## config.mk

```make
export PLATFORM = ihp-sg13g2
export DESIGN_NAME = spi_controller
export DESIGN_NICKNAME = d
export VERILOG_FILES = /design/src/rtl/spi_controller.sv
export SDC_FILE = /design/constraint.sdc
export NUM_CORES = 1
export LEC_CHECK = 0
export BUFFER_PORTS_ARGS = -buffer_cell sg13g2_buf_2
export CAP_MARGIN = 20
export CORE_ASPECT_RATIO = 1.1
export CORE_UTILIZATION = 45
export DETAILED_ROUTE_END_ITERATION = 10
export PLACE_DENSITY = 0.69
export SETUP_SLACK_MARGIN = 0.4
export SYNTH_ARGS = -nofsm -noshare
export SYNTH_HDL_FRONTEND = slang
export SYNTH_SLANG_ARGS = --single-unit
```

## constraint.sdc

```tcl
create_clock -name i_SPI_CLK -period 1.4 [get_ports i_SPI_CLK]
set_clock_uncertainty 0.05 [all_clocks]
set_input_delay 0.28 -clock i_SPI_CLK [delete_from_list [all_inputs] [get_ports i_SPI_CLK]]
set_output_delay 0.28 -clock i_SPI_CLK [all_outputs]
set_load 0.1 [all_outputs]
```

## src/rtl/spi_controller.sv

```systemverilog
// rtl/spi_controller.sv - Mode 0 SPI initiator: byte handshake in, SCLK/PICO/CS_n out, POCI bytes back.
module spi_controller #(
    parameter int CLKS_PER_HALF_BIT = 2,
    parameter int CS_SETUP_CLKS     = 2,
    parameter int CS_IDLE_CLKS      = 2
) (
    input  logic       i_SPI_CLK,
    input  logic       i_rst,
    input  logic       i_txDataValid,
    input  logic [7:0] i_txData,
    input  logic       i_txLast,
    output logic       o_txReady,
    output logic       o_rxDataValid,
    output logic [7:0] o_rxData,
    output logic       o_busy,
    output logic       o_SPI_CLK,
    output logic       o_SPI_PICO,
    input  logic       i_SPI_POCI,
    output logic       o_SPI_CS_n
);
    localparam int CW = 16;
    localparam logic [CW-1:0] HALF_LAST  = CW'(CLKS_PER_HALF_BIT - 1);
    localparam logic [CW-1:0] SETUP_LAST = CW'(CS_SETUP_CLKS - 1);
    localparam logic [CW-1:0] IDLE_LAST  = CW'(CS_IDLE_CLKS - 1);

    typedef enum logic [2:0] {IDLE, SETUP, SHIFT, NEXT, DEASSERT} state_t;

    state_t          state, state_n;
    logic [CW-1:0]   cnt, cnt_n;
    logic [3:0]      k, k_n;
    logic [7:0]      tx_sr, tx_sr_n, rx_sr, rx_sr_n;
    logic            last_q, last_n, done, done_n;
    logic            sclk_n, pico_n, cs_n_n, ready_n;
    logic            accept;

    assign accept = i_txDataValid && o_txReady;

    always_comb begin
        state_n = state;
        cnt_n   = cnt;
        k_n     = k;
        tx_sr_n = tx_sr;
        rx_sr_n = rx_sr;
        last_n  = last_q;
        done_n  = 1'b0;
        sclk_n  = o_SPI_CLK;
        pico_n  = o_SPI_PICO;
        cs_n_n  = o_SPI_CS_n;
        ready_n = o_txReady;
        case (state)
            IDLE: begin
                cs_n_n  = 1'b1;
                sclk_n  = 1'b0;
                pico_n  = 1'b0;
                ready_n = 1'b1;
                if (accept) begin
                    state_n = SETUP;
                    ready_n = 1'b0;
                    cs_n_n  = 1'b0;
                    pico_n  = i_txData[7];
                    tx_sr_n = i_txData;
                    last_n  = i_txLast;
                    cnt_n   = '0;
                end
            end
            SETUP: begin
                if (cnt == SETUP_LAST) begin
                    state_n = SHIFT;
                    cnt_n   = '0;
                    k_n     = '0;
                end else begin
                    cnt_n = cnt + 1'b1;
                end
            end
            SHIFT: begin
                if (cnt != HALF_LAST) begin
                    cnt_n = cnt + 1'b1;
                end else begin
                    cnt_n = '0;
                    if (k == 4'd15) begin
                        // 8th falling edge: byte complete, rx pulse follows one cycle later
                        sclk_n = 1'b0;
                        done_n = 1'b1;
                        if (last_q) begin
                            state_n = DEASSERT;
                            cs_n_n  = 1'b1;
                            pico_n  = 1'b0;
                        end else begin
                            state_n = NEXT;
                            ready_n = 1'b1;
                        end
                    end else begin
                        k_n = k + 1'b1;
                        if (!k[0]) begin
                            sclk_n  = 1'b1;
                            rx_sr_n = {rx_sr[6:0], i_SPI_POCI};
                        end else begin
                            sclk_n  = 1'b0;
                            pico_n  = tx_sr[6];
                            tx_sr_n = {tx_sr[6:0], 1'b0};
                        end
                    end
                end
            end
            NEXT: begin
                // Re-entering SHIFT at k=0 gives the low half-period carrying the new MSB
                if (accept) begin
                    state_n = SHIFT;
                    ready_n = 1'b0;
                    k_n     = '0;
                    cnt_n   = '0;
                    pico_n  = i_txData[7];
                    tx_sr_n = i_txData;
                    last_n  = i_txLast;
                end
            end
            DEASSERT: begin
                if (cnt == IDLE_LAST) begin
                    state_n = IDLE;
                    ready_n = 1'b1;
                    cnt_n   = '0;
                end else begin
                    cnt_n = cnt + 1'b1;
                end
            end
            default: state_n = IDLE;
        endcase
    end

    always_ff @(posedge i_SPI_CLK or posedge i_rst) begin
        if (i_rst) begin
            state         <= IDLE;
            cnt           <= '0;
            k             <= '0;
            tx_sr         <= '0;
            rx_sr         <= '0;
            last_q        <= 1'b0;
            done          <= 1'b0;
            o_SPI_CLK     <= 1'b0;
            o_SPI_PICO    <= 1'b0;
            o_SPI_CS_n    <= 1'b1;
            o_txReady     <= 1'b0;
            o_rxDataValid <= 1'b0;
            o_rxData      <= '0;
            o_busy        <= 1'b0;
        end else begin
            state         <= state_n;
            cnt           <= cnt_n;
            k             <= k_n;
            tx_sr         <= tx_sr_n;
            rx_sr         <= rx_sr_n;
            last_q        <= last_n;
            done          <= done_n;
            o_SPI_CLK     <= sclk_n;
            o_SPI_PICO    <= pico_n;
            o_SPI_CS_n    <= cs_n_n;
            o_txReady     <= ready_n;
            o_rxDataValid <= done;
            if (done) o_rxData <= rx_sr;
            o_busy        <= (state_n != IDLE);
        end
    end
endmodule

```

==> metrics.csv, run 1 <==
metric;value;unit
share of post-route cells with drive strength above 1;0.297;
CTS tree;built;
Synth area leaders;dfrbpq_1 (51%), mux2_1 (11%), o21ai_1 (3.3%), nand2_1 (2.8%), nand4_1 (2.7%);
hold violation total from the final report;0;
final period utilization;0.909;
vias per cell;6.26;
Tot GR Track Use;0.0651;
H-tree Lvls;3;
Ports;27;
post-synth top area share;0.514;
worst hold path type;primary input to flip-flop;
DRC errors left;0;
Final ANT Viol Nets;0;
vias;2447;
WP data required;1.47;ns
Tot Pwr;2.71;mW
WS Path Type;flip-flop to flip-flop;
IO Port Bufs;26;
max incr delay on CP;0.22;ns
Post-Route WL;9630;um
Startpoint Class;flip-flop;
Antenna diodes;0;
largest net degree at the start of global routing;9;
drt first pass iters;4;
Placed Area;5580;um^2
most common cell after layout, fill and taps aside;buf_1;
clock buffer count from CTS;9;
Cell Rows;29;
crit end category;flip-flop;
Buffers & Inverters on Critical Path;1;
Syn Nets;295;
synthesis-to-finish area growth;27.1;%
Metal4 wire len;435;um
status;finished, final reports clean;
worst-skew pair later-pin latency;0.23;ns
post-synthesis mux area share;0.113;
Root Buffer;buf_4;
Max FO, Critical Path;4;
CTS Hold Buffers Added;0;
Starting Density;0.464;
slew margin rel.;0.913;
worst path cell trace;nor4_2 -> nand4_1 -> nor2_2 -> buf_1 -> mux2_1 -> a21o_1;
first-pass GRT wire length;15300;um
num tapcells;0;
leak pwr;331;nW
Final Cell Area;6550;um^2
nets;399;
Worst Max-Slew Pin Slew;0.219;ns
max-fanout violation count;0;
VDD IR max;3.02;mV
Clock Tree Buf Depth;2;
Max Freq;785;MHz
RSZ-0062 raised after global routing;true;
WL Metal2;5130;um
number of global-route vias before repair;2525;
# setup viols final;0;
Die Area;20200;um^2
max-cap violation count;0;
commonest non-fill, non-tap cells in the layout;buf_1 (50), dfrbpq_1 (39), buf_2 (33);
slowest CP cell;nand4_1;
xor/xnor share of the synthesized area;0.0282;
Yosys warnings;1;
Die Height;147;um
flop and latch count out of synthesis;54;
WL per Instance;24.6;um
compound-gate portion of the synthesized area;0.0873;
Min Clock Period, post-route;1.27;ns
Avg Cell Area, Syn;18.3;um^2
RD Place Congestion;0.469;
synth unique cells;29;
Seq/Total Area, Yosys;0.514;
Post-Synthesis Cells;282;
P per Cell Area;414;nW/um^2
Metal3 WL post-DR;4070;um
setup_tns;0;ns
Worst-path clk slew;0.06;ns
post-synthesis cell area;5150;um^2
Overflow after GRT;0;
Initial DRC Count;165;
crit path DAT;1.34;ns
initial antenna violation count;0;
Worst path top cell family by delay;simple AND/OR/NAND/NOR gates;
largest family of logic cells by synthesized area;simple AND/OR/NAND/NOR gates;
Die Wd;137;um
Post-DP HPWL;6540;um
simple-gate portion of the synthesized area;0.217;
fin. max-slew vios;0;
cell taking the most area after synthesis;dfrbpq_1;
Core Area;11100;um^2
CTS Sinks;54;
==> routing by layer <==
metal	share of wire	vias up	track usage
Metal5	0	-	0
Metal4	0.045	0	0.00117
Metal3	0.42	66	0.100
Metal2	0.53	1122	0.169
Metal1	-	1259	-
==> metrics by stage <==
stage,hold slack [ns],setup WS (ns),util,cells
floorplan,0.141,0.152,-,282
global placement,0.244,0.0964,0.503,332
detailed placement,0.249,0.0796,0.503,332
CTS,0.178,0.139,0.565,382
global route,0.167,0.0443,0.590,391
finish,0.185,0.127,0.590,391
==> power by group <==
part	total (mW)	internal [mW]	switching (mW)
Clock	0.625	0.282	0.342
Combinational	0.0494	0.0199	0.0295
Sequential	2.04	2.04	0
==> kinds of logic (layout without fill, tap and decap cells) <==
group,Yosys count,in the layout
AO/OA/AOI/OAI,45,45
XOR/XNOR,10,10
buffers and inverters,27,136
flip-flops,54,54
multiplexers,32,32
AND/OR/NAND/NOR,114,114
==> flip-flops by register name, indices dropped and copies added, names as in the netlist, 3 cells and up <==
name / count
cnt: 16
k: 4
o_rxData: 8
rx_sr: 8
state: 3
tx_sr: 7
==> cell type report <==
cell class | count | area (um^2)
clock buffers | 14 | 167
clock inverters | 2 | 10.9
fillers | 580 | 4560
inverters | 13 | 78.0
multi-input cells | 201 | 2370
flip-flops and latches | 54 | 2670
repair buffers | 107 | 1240
==> worst paths after layout <==
| kind | slack (ns) | startpoint | depth (start not counted) | to |
|---|---|---|---|---|
| setup / recovery | 0.13 | cnt[12] | 6 | o_SPI_CLK |
| setup reg to reg | 0.13 | cnt[12] | 6 | o_SPI_CLK |
| min in group asynchronous | 0.23 | i_rst | 2 | cnt[14] |
| hold / removal | 0.19 | i_SPI_POCI | 2 | rx_sr[0] |
| hold reg to reg | 0.27 | tx_sr[1] | 1 | tx_sr[1] |
| max in group asynchronous | 0.70 | i_rst | 4 | o_rxData[7] |
==> repair_timing <==
item,in CTS,in global routing
resized for setup,50,28
pin swaps,36,24
setup buffers,34,9
setup endpoints to repair,48,56
==> worst register-to-register path, delay by kind of cell (launching register included) <==
| family | cells | stage delay (ns) |
|---|---|---|
| flops | 1 | 0.20 |
| compound gates | 1 | 0.11 |
| buf+inv | 1 | 0.12 |
| simple gates | 3 | 0.52 |
| mux | 1 | 0.16 |
==> cell usage after synthesis <==
cell	number
nor4_2	4
and4_1	8
a21oi_1	15
nor2_2	2
and3_1	2
a21o_1	4
and2_1	15
mux2_1	32
inv_1	13
xor2_1	7
nand4_1	13
nand2b_1	3
nor4_1	3
a221oi_1	3
buf_2	5
a21oi_2	1
or3_1	3
nand3_1	12
a22oi_1	3
buf_8	2
xnor2_1	3
nor2_1	16
o21ai_1	19
nor3_1	5
or2_2	1
nor2b_1	7
dfrbpq_1	54
buf_1	7
nand2_1	20
(Power assumes the default switching activity.)
==> run 2: changes to the inputs <==
--- a/config.mk
+++ b/config.mk
@@ -7,7 +7,8 @@
 export LEC_CHECK = 0
 export BUFFER_PORTS_ARGS = -buffer_cell sg13g2_buf_2
 export CAP_MARGIN = 20
-export CORE_ASPECT_RATIO = 1.1
+export CORE_ASPECT_RATIO = 1.75
+export CORE_MARGIN = 20
 export CORE_UTILIZATION = 45
 export DETAILED_ROUTE_END_ITERATION = 10
 export PLACE_DENSITY = 0.69
==> metrics.csv, run 2 (synthesized netlist as in run 1, its figures left out) <==
metric;value;unit
Hold Crit Depth;2;
Antenna diodes;0;
Die Area;21900;um^2
Cell Rows;36;
Final ANT Viol Nets;0;
Worst Hold End;last_q;
RD Place Congestion;0.453;
hold wc startpoint;i_txLast;
setup_tns;0;ns
DP Worst Slack;0.0213;ns
worst hold path type;primary input to flip-flop;
crit end category;flip-flop;
Worst Max-Slew Pin Slew;0.350;ns
# setup viols final;0;
reg2reg end;state[0];
drt first pass iters;4;
max-cap violation count;0;
Clock Tree Buf Depth;2;
Die Wd;121;um
Min Clock Period, post-route;1.32;ns
share of post-route cells with drive strength above 1;0.271;
Non-Filler Instances;384;
synthesis-to-finish area growth;23.5;%
P per Cell Area;423;nW/um^2
max incr delay on CP;0.23;ns
worst path cell trace;nor4_2 -> nand4_1 -> buf_1 -> nor2_2 -> buf_2 -> nand3_1 -> o21ai_1;
Ports;27;
Metal3 WL post-DR;3420;um
slew margin rel.;0.860;
filler cell count in the final layout;568;
WL Metal2;5590;um
WP data required;1.45;ns
WL per Instance;25.4;um
Die Height;182;um
slowest CP cell;nor4_2;
nets;392;
Core Area;11000;um^2
placed cell count;328;
crit path DAT;1.38;ns
Placed Area;5550;um^2
VDD IR max;3.58;mV
Post-Route WL;9770;um
status;finished, final reports clean;
CTS tree;built;
leak pwr;330;nW
Initial DRC Count;158;
Worst R2R Setup Slack;0.08;ns
CTS Sinks;54;
RSZ-0062 raised after global routing;true;
initial antenna violation count;0;
Metal4 wire len;764;um
clock buffer count from CTS;9;
final period utilization;0.945;
worst-skew pair later-pin latency;0.24;ns
Startpoint Class;flip-flop;
number of global-route vias before repair;2283;
vias;2491;
Max Freq;756;MHz
setup ws final;0.0767;ns
most common cell after layout, fill and taps aside;buf_1;
CTS Hold Buffers Added;0;
fin. max-slew vios;0;
largest net degree at the start of global routing;9;
hold violation total from the final report;0;
DRC errors left;0;
Tot GR Track Use;0.0613;
first-pass GRT wire length;14800;um
WS Path Type;flip-flop to flip-flop;
max-fanout violation count;0;
Overflow after GRT;0;
commonest non-fill, non-tap cells in the layout;buf_1 (58), dfrbpq_1 (37), mux2_1 (32);
vias per cell;6.49;
Largest regs;cnt x16, o_rxData x8, rx_sr x8;
IO Port Bufs;26;
Root Buffer;buf_4;
FF-to-FF Start;cnt[12];
R2R depth;7;
H-tree Lvls;3;
num tapcells;0;
Final Cell Area;6360;um^2
Starting Density;0.469;
Largest Register;cnt;
max FFs per register;16;
Max FO, Critical Path;3;
Post-DP HPWL;7110;um
Worst-path clk slew;0.05;ns
hold slack;0.183;ns
## run 2: cell types whose count changed in the layout (fill, tap and decap cells not counted), moves of 3 or more
cell / delta
buf_2: -9
buf_1: +8
a21oi_1: -3
a21oi_2: +3
## run 2: layout make-up
| type | count | area, um^2 | share of cell area |
|---|---|---|---|
| inverters | 13 | 76.2 | 0.0120 |
| flip-flops and latches | 54 | 2680 | 0.421 |
| multi-input cells | 201 | 2380 | 0.374 |
| clock buffers | 14 | 167 | 0.0262 |
| clock inverters | 2 | 10.9 | 0.00171 |
| repair buffers | 100 | 1050 | 0.166 |
## run 2: worst max-delay path by stage
stage | from | end | slack [ns] | depth (start not counted)
4_1_cts | cnt[15] | k[2] | 0.08 | 6
3_5_place_dp | cnt[13] | tx_sr[6] | 0.02 | 5
3_3_place_gp | cnt[12] | tx_sr[1] | 0.02 | 5
5_1_grt | cnt[12] | done | 0.007 | 8
6_report | cnt[12] | state[0] | 0.08 | 7
2_1_floorplan | cnt[7] | rx_sr[1] | 0.15 | 6
## run 2: layer usage
metal / track usage / share of wire
Metal2: 0.183 / 0.57
Metal5: 0 / 0
Metal4: 0.00336 / 0.078
Metal3: 0.0712 / 0.35
## run 2: through the flow
stage,util,total power [mW]
detailed placement,0.506,2.12
global route,0.580,2.77
floorplan,-,2.09
global placement,0.506,2.12
finish,0.580,2.69
CTS,0.546,2.71
## run 2: where the power goes
part           total, mW  internal [mW]  switching, mW
Combinational     0.0515         0.0205         0.0309
Sequential          2.04           2.04              0
Clock              0.604          0.281          0.322
## run 2: critical path, delay by kind of cell (launching register included)
family / cells / cell delay [ns]
and+or+nand+nor: 4 / 0.61
buffers and inverters: 2 / 0.23
DFF: 1 / 0.20
AOI/OAI and AO/OA: 1 / 0.11
## run 2: timing repair
item / CTS / global route
cloned: 0 / 0
endpoints found under the setup margin: 50 / 58
gates resized for setup: 28 / 36
setup buffers: 22 / 18
pin swaps: 14 / 26
==> run 3: changes to the inputs <==
--- a/config.mk
+++ b/config.mk
@@ -10,6 +10,7 @@
 export CORE_ASPECT_RATIO = 1.75
 export CORE_MARGIN = 20
 export CORE_UTILIZATION = 45
+export CTS_BUF_LIST = sg13g2_buf_8
 export DETAILED_ROUTE_END_ITERATION = 10
 export PLACE_DENSITY = 0.69
 export SETUP_SLACK_MARGIN = 0.4
==> metrics.csv, run 3 (synthesized netlist as in run 1, its figures left out) <==
metric;value;unit
Cell Rows;36;
Root Buffer;buf_8;
Antenna diodes;0;
Min Clock Period, post-route;1.32;ns
crit end category;flip-flop;
logic gate share of total power;0.018;
Clock Tree Buf Depth;2;
WL Metal2;5720;um
number of global-route vias before repair;2334;
hold violation total from the final report;0;
commonest non-fill, non-tap cells in the layout;buf_1 (51), buf_2 (40), dfrbpq_1 (37);
Die Wd;121;um
P per Cell Area;464;nW/um^2
WP data required;1.39;ns
Core Area;11000;um^2
most common cell after layout, fill and taps aside;buf_1;
drt first pass iters;4;
final period utilization;0.946;
max-fanout violation count;0;
leak pwr;332;nW
filler cell count in the final layout;565;
nets;394;
CTS Hold Buffers Added;0;
# setup viols final;0;
Metal4 wire len;790;um
worst-skew pair later-pin latency;0.18;ns
Post-DP HPWL;7110;um
clock buffer count from CTS;9;
setup ws final;0.0756;ns
Max Freq;755;MHz
max FFs per register;16;
first-pass GRT wire length;15100;um
Metal3 WL post-DR;3340;um
WS Path Type;flip-flop to flip-flop;
WL per Instance;25.5;um
Final ANT Viol Nets;0;
largest net degree at the start of global routing;9;
status;finished, final reports clean;
P_sw;0.400;mW
Tot GR Track Use;0.0622;
RSZ-0062 raised after global routing;true;
VDD IR max;3.02;mV
fin. max-slew vios;0;
CTS Sinks;54;
IO Port Bufs;26;
Initial DRC Count;217;
Clock Power Share;0.290;
Worst-path clk slew;0.03;ns
worst hold path type;flip-flop to flip-flop;
Tot Pwr;2.96;mW
DRC errors left;0;
Largest regs;cnt x16, o_rxData x8, rx_sr x8;
Sequential Power Share;0.692;
CTS tree;built;
Die Area;21900;um^2
post-layout util;0.581;
area of the multi-input gates;2380;um^2
num tapcells;0;
Starting Density;0.469;
Overflow after GRT;0;
Die Height;182;um
share of post-route cells with drive strength above 1;0.288;
Largest Register;cnt;
H-tree Lvls;3;
Post-Route WL;9850;um
crit path DAT;1.32;ns
slew margin rel.;0.853;
DP Worst Slack;0.0213;ns
uppermost layer routed;Metal4;
Max FO, Critical Path;3;
placed cell count;328;
P_int;2.56;mW
synthesis-to-finish area growth;23.7;%
max-cap violation count;0;
Startpoint Class;flip-flop;
Non-Filler Instances;386;
Ports;27;
Worst Max-Slew Pin Slew;0.369;ns
initial antenna violation count;0;
RD Place Congestion;0.453;
vias;2486;
Switching Share;0.135;
register area;2680;um^2
vias per cell;6.44;
==> run 3: layout make-up <==
cell class / instances / area share
Timing Repair Buffer: 102 / 0.154
Multi-Input combinational cell: 201 / 0.374
Inverter: 13 / 0.0125
Sequential cell: 54 / 0.420
Clock inverter: 7 / 0.00598
Clock buffer: 9 / 0.0333
==> run 3: path summary, 6_finish.rpt <==
check | from | endpoint | slack, ns | cells past startpoint
worst min-delay path | done | o_rxDataValid | 0.22 | 0
worst min register to register | done | o_rxDataValid | 0.22 | 0
min in group asynchronous | i_rst | rx_sr[2] | 0.39 | 3
max in group asynchronous | i_rst | k[2] | 0.67 | 4
worst max register to register | cnt[12] | o_txReady | 0.08 | 7
worst max-delay path | cnt[12] | o_txReady | 0.08 | 7
==> run 3: power by group through the flow <==
stage          registers [mW]  logic, mW  clock network (mW)
6_report                 2.05     0.0519               0.857
5_1_grt                  2.05     0.0576               0.934
4_1_cts                  2.05     0.0525               0.876
3_5_place_dp             2.07     0.0522                   0
3_3_place_gp             2.07     0.0513                   0
2_1_floorplan            2.07     0.0254                   0
==> run 3: metal layers <==
| layer | global-route usage | up-vias |
|---|---|---|
| Metal1 | - | 1253 |
| Metal3 | 0.0752 | 107 |
| Metal5 | 0 | - |
| Metal2 | 0.183 | 1126 |
| Metal4 | 0.00273 | 0 |
==> run 3: stage by stage <==
stage                     cell area [um^2]  hold slack (ns)   TNS [ns]
after CTS                             6210            0.222          0
after global routing                  6370            0.230  -0.000388
after global placement                5550            0.209          0
after detailed placement              5550            0.214          0
final                                 6370            0.219          0
after floorplan                       5190            0.141          0
==> run 3: worst max-delay path, cell delays in order (launching register included) <==
cell and delay (ns):
dfrbpq_2 0.19, nor4_2 0.23, nand4_1 0.18, buf_1 0.12, nor2_2 0.08, buf_2 0.11, a22oi_1 0.12, o21ai_1 0.12
==> run 3: timing repair <==
| item | in CTS | in global routing |
|---|---|---|
| pin swaps | 23 | 26 |
| gates resized for setup | 39 | 15 |
| setup buffers | 31 | 11 |
| gates cloned | 0 | 0 |
| setup endpoints to repair | 45 | 45 |
